`src/rtl/mmio_uart_tx.sv`:
```
// Memory-mapped 8N1 UART transmitter: CPU stores bytes into a small FIFO,
// a four-state FSM serialises them LSB first on a registered tx line.
module mmio_uart_tx #(
    parameter int          CLKS_PER_BIT = 104,
    parameter int          FIFO_DEPTH   = 8,
    parameter logic [31:0] DATA_ADDR    = 32'hFFFF_FC70,
    parameter logic [31:0] STATUS_ADDR  = 32'hFFFF_FC74
) (
    input  logic        clk,
    input  logic        rst,
    input  logic        io_we,
    input  logic [31:0] io_addr,
    input  logic [31:0] io_write_data,
    output logic [31:0] io_read_data,
    output logic        tx
);

    localparam int PW = (FIFO_DEPTH > 1) ? $clog2(FIFO_DEPTH) : 1;
    localparam int CW = PW + 1;
    localparam int BW = (CLKS_PER_BIT > 1) ? $clog2(CLKS_PER_BIT) : 1;

    typedef enum logic [1:0] {
        IDLE  = 2'd0,
        START = 2'd1,
        DATA  = 2'd2,
        STOP  = 2'd3
    } state_t;

    // Handshake: the CPU side has no ready; a store at DATA_ADDR is taken
    // when the FIFO has room (or a pop frees a slot that cycle), else dropped
    // and flagged in the sticky overflow bit.
    logic [7:0]    mem [FIFO_DEPTH];
    logic [PW-1:0] wr_ptr;
    logic [PW-1:0] rd_ptr;
    logic [CW-1:0] count;
    logic          overflow;

    state_t        state_q, state_d;
    logic [BW-1:0] baud_q, baud_d;
    logic [2:0]    bit_q, bit_d;
    logic [7:0]    sh_q, sh_d;
    logic          tx_q, tx_d;

    logic empty, full, busy, baud_end;
    logic push_req, push, pop, drop, clr_ovf;
    logic unused_bits;

    assign empty    = (count == '0);
    assign full     = (count == CW'(FIFO_DEPTH));
    assign busy     = (state_q != IDLE);
    assign baud_end = (baud_q == BW'(CLKS_PER_BIT - 1));

    assign push_req = io_we && (io_addr == DATA_ADDR);
    assign push     = push_req && (!full || pop);
    assign drop     = push_req && full && !pop;
    assign clr_ovf  = io_we && (io_addr == STATUS_ADDR) && io_write_data[3];

    assign unused_bits = ^io_write_data[31:8];

    always_comb begin
        io_read_data = 32'b0;
        if (io_addr == STATUS_ADDR) begin
            io_read_data[3:0] = {overflow, busy, full, empty};
        end
    end

    always_comb begin
        state_d = state_q;
        baud_d  = baud_q;
        bit_d   = bit_q;
        sh_d    = sh_q;
        pop     = 1'b0;
        case (state_q)
            IDLE: begin
                baud_d = '0;
                bit_d  = '0;
                if (!empty) begin
                    pop     = 1'b1;
                    sh_d    = mem[rd_ptr];
                    state_d = START;
                end
            end
            START: begin
                if (baud_end) begin
                    baud_d  = '0;
                    bit_d   = '0;
                    state_d = DATA;
                end else begin
                    baud_d = baud_q + BW'(1);
                end
            end
            DATA: begin
                if (baud_end) begin
                    baud_d = '0;
                    sh_d   = {1'b0, sh_q[7:1]};
                    if (bit_q == 3'd7) begin
                        bit_d   = '0;
                        state_d = STOP;
                    end else begin
                        bit_d = bit_q + 3'd1;
                    end
                end else begin
                    baud_d = baud_q + BW'(1);
                end
            end
            STOP: begin
                if (baud_end) begin
                    baud_d = '0;
                    // Chain straight into the next start bit when data waits.
                    if (!empty) begin
                        pop     = 1'b1;
                        sh_d    = mem[rd_ptr];
                        state_d = START;
                    end else begin
                        state_d = IDLE;
                    end
                end else begin
                    baud_d = baud_q + BW'(1);
                end
            end
            default: state_d = IDLE;
        endcase

        case (state_d)
            START:   tx_d = 1'b0;
            DATA:    tx_d = sh_d[0];
            default: tx_d = 1'b1;
        endcase
    end

    always_ff @(posedge clk) begin
        if (rst) begin
            state_q <= IDLE;
            baud_q  <= '0;
            bit_q   <= '0;
            sh_q    <= '0;
            tx_q    <= 1'b1;
        end else begin
            state_q <= state_d;
            baud_q  <= baud_d;
            bit_q   <= bit_d;
            sh_q    <= sh_d;
            tx_q    <= tx_d;
        end
    end

    always_ff @(posedge clk) begin
        if (push) begin
            mem[wr_ptr] <= io_write_data[7:0];
        end
    end

    always_ff @(posedge clk) begin
        if (rst) begin
            wr_ptr   <= '0;
            rd_ptr   <= '0;
            count    <= '0;
            overflow <= 1'b0;
        end else begin
            if (push) wr_ptr <= wr_ptr + PW'(1);
            if (pop)  rd_ptr <= rd_ptr + PW'(1);
            case ({push, pop})
                2'b10:   count <= count + CW'(1);
                2'b01:   count <= count - CW'(1);
                default: count <= count;
            endcase
            // A drop in the same cycle as a clear leaves the flag set.
            if (drop)         overflow <= 1'b1;
            else if (clr_ovf) overflow <= 1'b0;
        end
    end

    assign tx = tx_q;

endmodule
```
`config.mk`:
```
export PLATFORM = asap7
export DESIGN_NAME = mmio_uart_tx
export DESIGN_NICKNAME = d
export VERILOG_FILES = /design/src/rtl/mmio_uart_tx.sv
export SDC_FILE = /design/constraint.sdc
export NUM_CORES = 1
export LEC_CHECK = 0
export BUFFER_PORTS_ARGS = -buffer_cell BUFx2_ASAP7_75t_R
export CAP_MARGIN = 20
export CORE_ASPECT_RATIO = 2
export CORE_UTILIZATION = 25
export CORNER = WC
export CTS_BUF_LIST = BUFx8_ASAP7_75t_R
export DETAILED_ROUTE_END_ITERATION = 16
export HOLD_SLACK_MARGIN = 2.0
export SYNTH_ARGS = -nofsm -noshare
export SYNTH_HDL_FRONTEND = slang
export SYNTH_SLANG_ARGS = --single-unit
```
`constraint.sdc`:
```
# times in ps, capacitances in fF
create_clock -name clk -period 800 [get_ports clk]
set_input_delay 160 -clock clk [delete_from_list [all_inputs] [get_ports clk]]
set_output_delay 160 -clock clk [all_outputs]
set_load 1 [all_outputs]
```
; Word-level counts from Yosys, hierarchy flattened
; Memories as Yosys holds them, arrays and structs flattened. A register that Yosys moved wholly into a read port is not among the register bits.
; Cells that the tools add are included.
[word_totals]
mem_count = 1
ram_bits = 64
regBits = 32
inputBits = 67
[mem_list]
columns = name, words, width, rd, rd_ports_with_merged_regs, wr, line
row1 = mem, 8, 8, 1, 1, 1, 32  ; logic [7:0] mem [FIFO_DEPTH];
[op_classes]
n_reduce_logical = 19
n_eq_ne = 15
addsub = 6
n_mux = 29
[ops]
columns = cell, n
row1 = $eq A32 B32 Y1 const B, 2
row2 = $mux W8, 3
row3 = $pmux W8 S3, 1
row4 = $mux W3, 5
row5 = $pmux W7 S2, 1
row6 = $mux W2, 5
row7 = $add A3 B1 Y3 const B, 3
row8 = $pmux W3 S3, 1
row9 = $eq A2 B2 Y1 const B, 4
row10 = $pmux W2 S4, 1
row11 = $pmux W4 S2, 1
row12 = $add A7 B1 Y7 const B, 1
row13 = $eq A7 B7 Y1 const B, 1
row14 = $mux W1, 7
row15 = $mux W7, 1
row16 = $eq A2 B1 Y1 const B, 3
row17 = $logic_and A1 B1 Y1, 6
row18 = $ne A2 B2 Y1 const B, 3
row19 = $reduce_and A3 Y1, 2
row20 = $reduce_bool A2 Y1, 3
row21 = $reduce_bool A3 Y1, 2
row22 = $add A4 B1 Y4 const B, 1
row23 = $eq A4 B4 Y1 const B, 1
row24 = $logic_not A4 Y1, 1
row25 = 8 further kinds, 10

; Longest topological paths before layout
; Gate-level depths: netlist of run 1.
[logic_depth]
word_depth = 8
ltp_mapped = 12

; Worst setup path before layout of run 1
; No wires, ideal clock.
[synth_timing]
path_type = input to output
start = input io_addr[27]
end = output io_read_data[3]
t_arrival_ps = 443.9
path_buffers = 1
path_stages = 6
path_slack_ps = 196.1
t_required_ps = 640.0
path_cell_list = AND4x1 AND5x1 AND4x1 BUFx2 AND3x1 AND2x2
[synth_via]
elab_chain_len = 2
[synth_lines]
columns = element, line
row1 = from (decl), 12  ; input logic [31:0] io_addr,
row2 = $eq A32 B32 Y1, 62  ; if (io_addr == STATUS_ADDR) begin
row3 = $mux W4, 62
row4 = to (decl), 14  ; output logic [31:0] io_read_data,
; No other way between the ends.

; Worst setup path in the final report of run 1
; Same ends and word-level chain as after synthesis.

==> results of run 1 <==
metal layers:
metal | share of wire [%] | GRT usage [%]
M7 | 0 | 0
M6 | 0 | 0
M5 | 4.1 | 2.403
M4 | 5.7 | 1.088
M3 | 60 | 14.24
M2 | 30 | 9.395
cell type report:
cell class | instances | share of cell area, %
Sequential cell | 99 | 33.60
Tie cell | 28 | 1.425
Timing Repair Buffer | 59 | 5.071
Multi-Input combinational cell | 391 | 47.76
Inverter | 48 | 2.442
Tap cell | 184 | 6.242
Clock inverter | 7 | 1.628
Clock buffer | 9 | 1.832
Yosys cell counts (all sizes together):
master and instances:
AND2 28, AND3 18, AND4 61, AND5 6, AO21 44, AO222 1, AO31 1, AOI21 56
AOI211 2, BUF 82, DFFHQN 99, FA 1, INV 48, NAND2 20, NAND3 2, NOR2 11
NOR3 1, OA21 26, OA211 22, OA22 1, OAI21 14, OAI22 12, OR2 19, OR3 13
OR4 5, OR5 23, TIELO 1, XNOR2 2, XOR2 2
flip-flops by register name (all words and copies together), names as in the netlist, named ones only:
name,flops
mem,64
state_q,2
rd_ptr,3
overflow,1
wr_ptr,3
count,4
baud_q,7
sh_q,8
bit_q,3
tx,1
report_power, final:
part / total (uW) / internal, uW / switching, uW
registers: 139 / 129 / 9.31
logic: 107 / 50.2 / 55.8
clock network: 83.2 / 35.6 / 47.5
per-stage QoR:
step | hold slack, ps | worst slack [ps] | area [sq um] | util, %
6_report | 75.27 | 117.0 | 85.96 | 27.74
2_1_floorplan | 73.16 | 196.1 | 79.91 | -
5_1_grt | 77.86 | 103.5 | 85.96 | 27.74
4_1_cts | 75.78 | 116.9 | 85.96 | 27.74
3_3_place_gp | 74.79 | 118.8 | 82.99 | 26.78
3_5_place_dp | 75.43 | 117.0 | 82.99 | 26.78
path summary, 6_finish.rpt:
check / slack [ps] / cells after the start / endpoint
max: 117 / 7 / io_read_data[3]
min: 75 / 1 / mem[5][5]
max reg2reg: 162 / 6 / mem[6][6]
min reg2reg: 75 / 1 / mem[5][5]
cell families after synthesis:
family / Yosys count
AO/OA/AOI/OAI: 179
adder cells (fa/ha/maj): 1
other: 1
AND/OR/NAND/NOR: 207
buffers and inverters: 130
XOR/XNOR: 4
flip-flops: 99
==> results.sh, run 1 <==
export IMPL_portBuffers=47
export IMPL_status="complete, no violations"
export IMPL_dr_pass1_iters=4
export IMPL_cpPeakStageDelay_ps=95
export IMPL_fin_crit_ps=683.0
export IMPL_grt_pass1_vias=5326
export IMPL_synth_avg_cell_area_sq_um=0.1268
export IMPL_final_common_cell="DFFHQNx1"
export IMPL_critical_path_top_delay_family="simple AND/OR/NAND/NOR gates"
export IMPL_cts_tree="built"
export IMPL_clock_tree_buffer_depth=2
export IMPL_synth_compound_area_share_pct=25.26
export IMPL_diodes=0
export IMPL_max_vdd_ir_drop_v=0.001143
export IMPL_place_inst=809
export IMPL_fillers=1465
export IMPL_end_kind="output port"
export IMPL_syn_inst=621
export IMPL_power_uw=328.9
export IMPL_die_height_microns=27.10
export IMPL_clock_sinks=99
export IMPL_cp_start_kind="primary input"
export IMPL_wl_m4_microns=104
export IMPL_synth_area_sq_um=78.73
export IMPL_route_m3_wl_microns=1106
export IMPL_cts_setup_buffers=0
export IMPL_required_ps=640
export IMPL_clk_pin_slew_ps=32
export IMPL_grt_start_max_net_pins=45
export IMPL_yosysWarnings=1
export IMPL_min_path_type="reg -> reg"
export IMPL_dr_total_vias=5624
export IMPL_synth_seq_cells=99
export IMPL_antenna_left=0
export IMPL_post_route_period_util_pct=85.37
export IMPL_grt_setup_unrepaired="no"
export IMPL_cts_root_buf="BUFx8"
export IMPL_critPathLaunch="io_addr[27]"
export IMPL_synth_area_leaders="DFFHQNx1 (37%), AOI21x1 (8.3%), AND4x1 (7.9%)"
export IMPL_drc_errors=0
export IMPL_ys_types=35
export IMPL_hold_start="mem[5][5]"
export IMPL_hold_viol_final=0
export IMPL_cts_buffers=9
export IMPL_grt_ovfl_total=0
export IMPL_synth_xor_area_share_pct=0.8148
export IMPL_pin_count=100
export IMPL_slew_headroom_pct=26.87
export IMPL_layout_common_cells="DFFHQNx1 (98), AND4x1 (61), BUFx2 (57)"
export IMPL_grt_pass1_wl_microns=2799
export IMPL_worstMarginPinSlew_ps=234.0
export IMPL_nets=704
export IMPL_rows=92
export IMPL_fmax_ghz=1.464
export IMPL_dp_final_hpwl_microns=1429
export IMPL_crit_chain="BUFx2, AND4x1, AND5x1, AND4x1, AND3x1, AND2x2, BUFx2"
export IMPL_synth_fa_ha_area_share_pct=0.2593
export IMPL_start_util_pct=25.41
export IMPL_power_leakage_uw=1.007
export IMPL_skew_ps=7.063
export IMPL_synth_simple_area_share_pct=25.81
export IMPL_multiInputGateArea_sq_um=41.06
export IMPL_cap_violations=0
export IMPL_register_area_sq_um=28.88
export IMPL_syn_to_final_growth_pct=9.185
export IMPL_fp_coreArea_sq_um=309.9
export IMPL_synth_top_area_share_pct=36.67
export IMPL_hold_buffers=0
export IMPL_powerDensity_mw_per_mm2=3826
export IMPL_drt_vias_per_instance=6.817
export IMPL_avgRoutedWirePerCell_microns=2.228
export IMPL_path_max_fanout=8
export IMPL_drtIter0Drc=141
export IMPL_ctsHtreeMaxLevel=3
export IMPL_yosysSeqAreaShare_pct=36.67
export IMPL_synth_largest_area_cell="DFFHQNx1"
export IMPL_wl_m2_microns=551
export IMPL_setup_viol=0
export IMPL_drive_gt1_share_pct=29.17
export IMPL_die_area_sq_um=394.2
export IMPL_synth_comb_area_leader="simple AND/OR/NAND/NOR gates"
export IMPL_routed_wl_microns=1838
export IMPL_finalSetupTns_ps=0
export IMPL_worst_ep_arrival_time_ps=523
export IMPL_cp_slowest_cell="AND4x1"
export IMPL_slew_violations=0
export IMPL_stdcell_count=825
export IMPL_clk_latency_ps=83
export IMPL_gp_congestion=0.5684
export IMPL_critPathKind="in -> out"
export IMPL_crit_buf_inv=2
export IMPL_grt_util_all_layers_pct=5.701
export IMPL_timing_rr_start="baud_q[0]"
export IMPL_die_w_microns=14.55
export IMPL_cts_resized=0
Power figures use the tool's default switching activity.
==> run 2: changes to the inputs <==
Settings changed: CORE_MARGIN from default to 1.5, PLACE_DENSITY_LB_ADDON from default to 0.3.
==> run 2 against run 1 <==
Clock-buffer cell count did not move; register-to-register slack better by 11 ps; largest cell class unchanged; critical endpoint unchanged; critical path type unchanged; maximum frequency rose by 1.0%; core utilization shrank 0.26 points; sequential power hardly changed.
==> results.sh, run 2 (synthesis results as in run 1) <==
export IMPL_status="complete, no violations"
export IMPL_die_area_sq_um=436.8
export IMPL_largestRegisters="mem x64, sh_q x8, baud_q x7"
export IMPL_post_dp_cell_area_sq_um=82.90
export IMPL_drive_gt1_share_pct=29.06
export IMPL_setup_viol=0
export IMPL_final_area_sq_um=85.51
export IMPL_drtIter0Drc=88
export IMPL_antenna_left=0
export IMPL_gp_congestion=0.5510
export IMPL_cts_buffers=9
export IMPL_max_vdd_ir_drop_v=0.0009713
export IMPL_critical_path_top_delay_family="simple AND/OR/NAND/NOR gates"
export IMPL_place_inst=808
export IMPL_hold_buffers=0
export IMPL_grt_util_all_layers_pct=5.331
export IMPL_register_area_sq_um=28.88
export IMPL_final_common_cell="DFFHQNx1"
export IMPL_clock_tree_buffer_depth=2
export IMPL_die_w_microns=15.55
export IMPL_cts_resized=0
export IMPL_cp_slowest_cell="AND4x1"
export IMPL_holdWs_ps=75.00
export IMPL_p_switching_uw=108.3
export IMPL_drt_vias_per_instance=6.812
export IMPL_dp_final_hpwl_microns=1466
export IMPL_rr_endpoint="mem[3][5]"
export IMPL_rrSetupSlack_ps=173
export IMPL_cp_start_kind="primary input"
export IMPL_slew_violations=0
export IMPL_crit_buf_inv=2
export IMPL_min_path_type="reg -> reg"
export IMPL_clk_latency_ps=82
export IMPL_fp_coreArea_sq_um=311.2
export IMPL_start_util_pct=25.30
export IMPL_pin_count=100
export IMPL_cts_tree="built"
export IMPL_pwr_share_comb_pct=32.8
export IMPL_slew_headroom_pct=22.53
export IMPL_regMostFlops="mem"
export IMPL_worst_ep_arrival_time_ps=516
export IMPL_drc_errors=0
export IMPL_multiInputGateArea_sq_um=41.06
export IMPL_fmax_ghz=1.479
export IMPL_post_route_period_util_pct=84.53
export IMPL_rr_worst_depth=6
export IMPL_path_max_fanout=8
export IMPL_clock_sinks=99
export IMPL_largest_reg_flops=64
export IMPL_grt_pass1_vias=5323
export IMPL_internal_power_uw=213.3
export IMPL_cts_root_buf="BUFx8"
export IMPL_fillers=1457
export IMPL_critPathKind="in -> out"
export IMPL_rows=92
export IMPL_skew_ps=5.984
export IMPL_grt_ovfl_total=0
export IMPL_avgRoutedWirePerCell_microns=2.348
export IMPL_layout_common_cells="DFFHQNx1 (98), AND4x1 (61), BUFx2 (57)"
export IMPL_finalSetupTns_ps=0
export IMPL_cap_violations=0
export IMPL_diodes=0
export IMPL_powerDensity_mw_per_mm2=3772
export IMPL_clk_pin_slew_ps=28
export IMPL_pwr_share_clk_pct=24.0
export IMPL_stdcell_count=824
export IMPL_timing_rr_start="baud_q[0]"
export IMPL_hold_start="mem[5][4]"
export IMPL_end_kind="output port"
export IMPL_crit_chain="BUFx2, AND4x1, AND5x1, AND4x1, AND3x1, AND2x2, BUFx2"
export IMPL_syn_to_final_growth_pct=8.611
export IMPL_hold_path_end="mem[5][4]"
export IMPL_worstMarginPinSlew_ps=247.9
export IMPL_p_seq_share_pct=43.2
export IMPL_ctsHtreeMaxLevel=3
export IMPL_nets=703
export IMPL_power_leakage_uw=0.9992
export IMPL_portBuffers=47
export IMPL_cpPeakStageDelay_ps=86
export IMPL_dr_pass1_iters=4
export IMPL_fin_crit_ps=676.2
export IMPL_die_height_microns=28.10
export IMPL_hold_viol_final=0
export IMPL_dr_total_vias=5613
export IMPL_swShare_pct=33.58
export IMPL_whs_path_depth=1
export IMPL_grt_setup_unrepaired="no"
export IMPL_routed_wl_microns=1935
export IMPL_cts_setup_buffers=0
export IMPL_required_ps=640
export IMPL_crit_cells=7
export IMPL_grt_pass1_wl_microns=2914
export IMPL_grt_start_max_net_pins=47
run 2: cell types whose count changed in the layout (fill, tap and decap cells not counted):
cell,change
INVx2,+2
CKINVDCx8,-2
INVx4,+1
CKINVDCx5p33,+1
BUFx3,-1
INVx3,+1
INVx6,-1
INVx5,-2
run 2: cell type report:
class / instances / share of cell area [%]
tie cells: 28 / 1.432
multi-input cells: 391 / 48.01
clock buffers: 9 / 1.841
repair buffers: 58 / 4.996
well taps: 184 / 6.275
inverters: 48 / 2.455
clock inverters: 7 / 1.211
flip-flops and latches: 99 / 33.78
run 2: per-stage QoR:
| step | power, uW | util, % | setup WS (ps) |
|---|---|---|---|
| 2_1_floorplan | 241.9 | - | 196.1 |
| 3_3_place_gp | 249.7 | 26.64 | 125.1 |
| 3_5_place_dp | 249.9 | 26.64 | 122.6 |
| 4_1_cts | 324.9 | 27.48 | 122.2 |
| 5_1_grt | 334.5 | 27.48 | 107.4 |
| 6_report | 322.6 | 27.48 | 123.8 |
run 2: how the worst max path moves through the flow:
stage / from / endpoint / slack (ps)
2_1_floorplan: io_addr[27] / io_read_data[3] / 196
3_3_place_gp: io_addr[27] / io_read_data[3] / 125
3_5_place_dp: io_addr[27] / io_read_data[3] / 123
4_1_cts: io_addr[27] / io_read_data[3] / 122
5_1_grt: io_addr[27] / io_read_data[3] / 107
6_report: io_addr[27] / io_read_data[3] / 124
run 2: worst reg2reg max path: cells and delay by family (launching register included):
| kind | cells | stage delay [ps] |
|---|---|---|
| simple gates | 4 | 380 |
| compound gates | 2 | 110 |
| flops | 1 | 115 |
run 2: per-layer routing:
layer | GRT usage, % | vias up | routed length [microns]
M1 | - | 2206 | -
M7 | 0 | - | 0
M2 | 9.287 | 3114 | 647
M4 | 1.447 | 53 | 104
M3 | 12.58 | 240 | 1094
M6 | 0 | 0 | 0
M5 | 2.256 | 0 | 89
run 2: power groups by stage:
stage | registers (uW) | logic [uW] | clock network, uW
after floorplan | 141 | 101 | 0
after global placement | 144 | 106 | 0
after detailed placement | 144 | 106 | 0
after CTS | 139 | 106 | 79.1
after global routing | 140 | 112 | 82.8
final | 139 | 106 | 77.5
==> run 3: changes to the inputs <==
Clock period 800 ps to 684 ps, I/O delays scaled along.
==> run 3 against run 2 <==
Die area stayed put; sequential power is 17% higher; setup slack worse by 69 ps; clock power increased by 17%; non-clock buffer count grew 7; critical endpoint unchanged; combinational power grew 18%; clock skew up 0.17 ps; cell count is 0.85% higher; largest power group unchanged; hold slack better by 0.17 ps; wire length decreased by 1.4%; clock-buffer cell count grew 1.
==> results.sh, run 3 (synthesis results as in run 1) <==
export IMPL_grt_setup_unrepaired="no"
export IMPL_largest_reg_flops=64
export IMPL_grt_pass1_vias=5280
export IMPL_cp_start_kind="primary input"
export IMPL_antenna_left=0
export IMPL_finalSetupTns_ps=0
export IMPL_fp_coreArea_sq_um=311.2
export IMPL_drt_vias_per_instance=6.674
export IMPL_layout_common_cells="DFFHQNx1 (98), BUFx2 (63), AND4x1 (61)"
export IMPL_cp_slowest_cell="AND4x1"
export IMPL_hold_start="mem[5][2]"
export IMPL_regMostFlops="mem"
export IMPL_timing_rr_start="baud_q[1]"
export IMPL_fin_crit_ps=629.7
export IMPL_routed_wl_microns=1908
export IMPL_clk_pin_slew_ps=29
export IMPL_rr_worst_depth=6
export IMPL_avgRoutedWirePerCell_microns=2.296
export IMPL_skew_ps=6.153
export IMPL_die_area_sq_um=436.8
export IMPL_pin_count=100
export IMPL_rr_endpoint="mem[2][2]"
export IMPL_hold_viol_final=0
export IMPL_power_leakage_uw=1.010
export IMPL_cts_tree="built"
export IMPL_cts_root_buf="BUFx8"
export IMPL_register_area_sq_um=28.88
export IMPL_final_common_cell="DFFHQNx1"
export IMPL_crit_chain="BUFx2, AND4x1, AND5x1, AND4x1, AND3x1, AND2x2, BUFx2"
export IMPL_cap_violations=0
export IMPL_hold_buffers=0
export IMPL_final_area_sq_um=85.82
export IMPL_max_vdd_ir_drop_v=0.0009479
export IMPL_worst_ep_arrival_time_ps=493
export IMPL_status="complete, no violations"
export IMPL_place_inst=815
export IMPL_start_util_pct=25.30
export IMPL_dr_total_vias=5546
export IMPL_ctsHtreeMaxLevel=3
export IMPL_cts_buffers=9
export IMPL_slew_violations=0
export IMPL_powerDensity_mw_per_mm2=4404
export IMPL_hold_path_end="mem[5][2]"
export IMPL_rows=92
export IMPL_grt_ovfl_total=0
export IMPL_required_ps=547
export IMPL_fillers=1430
export IMPL_drtIter0Drc=116
export IMPL_clk_latency_ps=82
export IMPL_post_dp_cell_area_sq_um=83.40
export IMPL_end_kind="output port"
export IMPL_largestRegisters="mem x64, sh_q x8, baud_q x7"
export IMPL_portBuffers=47
export IMPL_min_path_type="reg -> reg"
export IMPL_drc_errors=0
export IMPL_post_route_period_util_pct=92.06
export IMPL_route_m3_wl_microns=1083
export IMPL_syn_to_final_growth_pct=9.000
export IMPL_critPathKind="in -> out"
export IMPL_gp_congestion=0.5512
export IMPL_drive_gt1_share_pct=29.83
export IMPL_slew_headroom_pct=27.60
export IMPL_rrSetupSlack_ps=90
export IMPL_whs_path_depth=1
export IMPL_clock_sinks=99
export IMPL_stdcell_count=831
export IMPL_cpPeakStageDelay_ps=86
export IMPL_die_height_microns=28.10
export IMPL_nets=710
export IMPL_wl_m4_microns=95
export IMPL_setup_viol=0
export IMPL_path_max_fanout=8
export IMPL_dr_pass1_iters=4
export IMPL_clock_tree_buffer_depth=2
export IMPL_grt_pass1_wl_microns=2925
export IMPL_dp_final_hpwl_microns=1475
export IMPL_wl_m2_microns=654
export IMPL_grt_util_all_layers_pct=5.299
export IMPL_fmax_ghz=1.588
export IMPL_grt_start_max_net_pins=38
export IMPL_diodes=0
export IMPL_cts_setup_buffers=0
export IMPL_cts_resized=0
export IMPL_die_w_microns=15.55
export IMPL_worstMarginPinSlew_ps=231.7
export IMPL_multiInputGateArea_sq_um=41.06
==> run 3: changes by cell type in the layout (fill, tap and decap cells not counted) <==
cell | previous run | this run
BUFx2 | 57 | 63
BUFx3 | 0 | 2
BUFx5 | 1 | 0
BUFx8 | 9 | 10
CKINVDCx6p67 | 1 | 0
INVx2 | 2 | 3
INVx4 | 2 | 0
INVx5 | 0 | 1
==> run 3: final cells by class <==
| type | count | area share, % |
|---|---|---|
| tie | 28 | 1.427 |
| multi-input combinational | 391 | 47.84 |
| clock inverter | 6 | 0.7815 |
| tap | 184 | 6.252 |
| sequential | 99 | 33.66 |
| clock buffer | 10 | 2.039 |
| timing repair buffer | 65 | 5.556 |
| inverter | 48 | 2.446 |
==> run 3: power by group <==
part	leakage (uW)	internal [uW]	switching (uW)
clock	0.0398	41.9	48.9
sequential	0.299	152	9.92
combinational	0.671	59.2	65.4
==> run 3: how the worst max path moves through the flow <==
stage                           end  slack (ps)         from
finish              io_read_data[3]          54  io_addr[27]
global route        io_read_data[3]          39  io_addr[27]
CTS                 io_read_data[3]          53  io_addr[27]
detailed placement  io_read_data[3]          54  io_addr[27]
global placement           count[2]          54  io_addr[27]
floorplan                  count[2]         102    baud_q[0]
==> run 3: metrics by stage <==
stage          hold slack, ps  utilization (%)  power (uW)  worst slack [ps]
3_5_place_dp            75.59            26.80       293.0             53.74
6_report                75.17            27.58       377.9             54.29
4_1_cts                 75.81            27.58       380.5             53.41
5_1_grt                 77.94            27.58       391.2             38.97
3_3_place_gp            74.92            26.80       292.5             54.19
2_1_floorplan           73.16                -       282.7             101.5
==> run 3: per-layer routing <==
metal	share of wire, %	vias up	GRT usage (%)
M6	0	0	0
M4	5.0	47	1.366
M3	57	209	12.31
M2	34	3070	9.737
M1	-	2220	-
M5	3.9	0	2.011
M7	0	-	0
==> run 3: worst max-delay path, delay by kind of cell <==
kind	cells	cell delay (ps)
simple gates	5	307
buf+inv	2	48
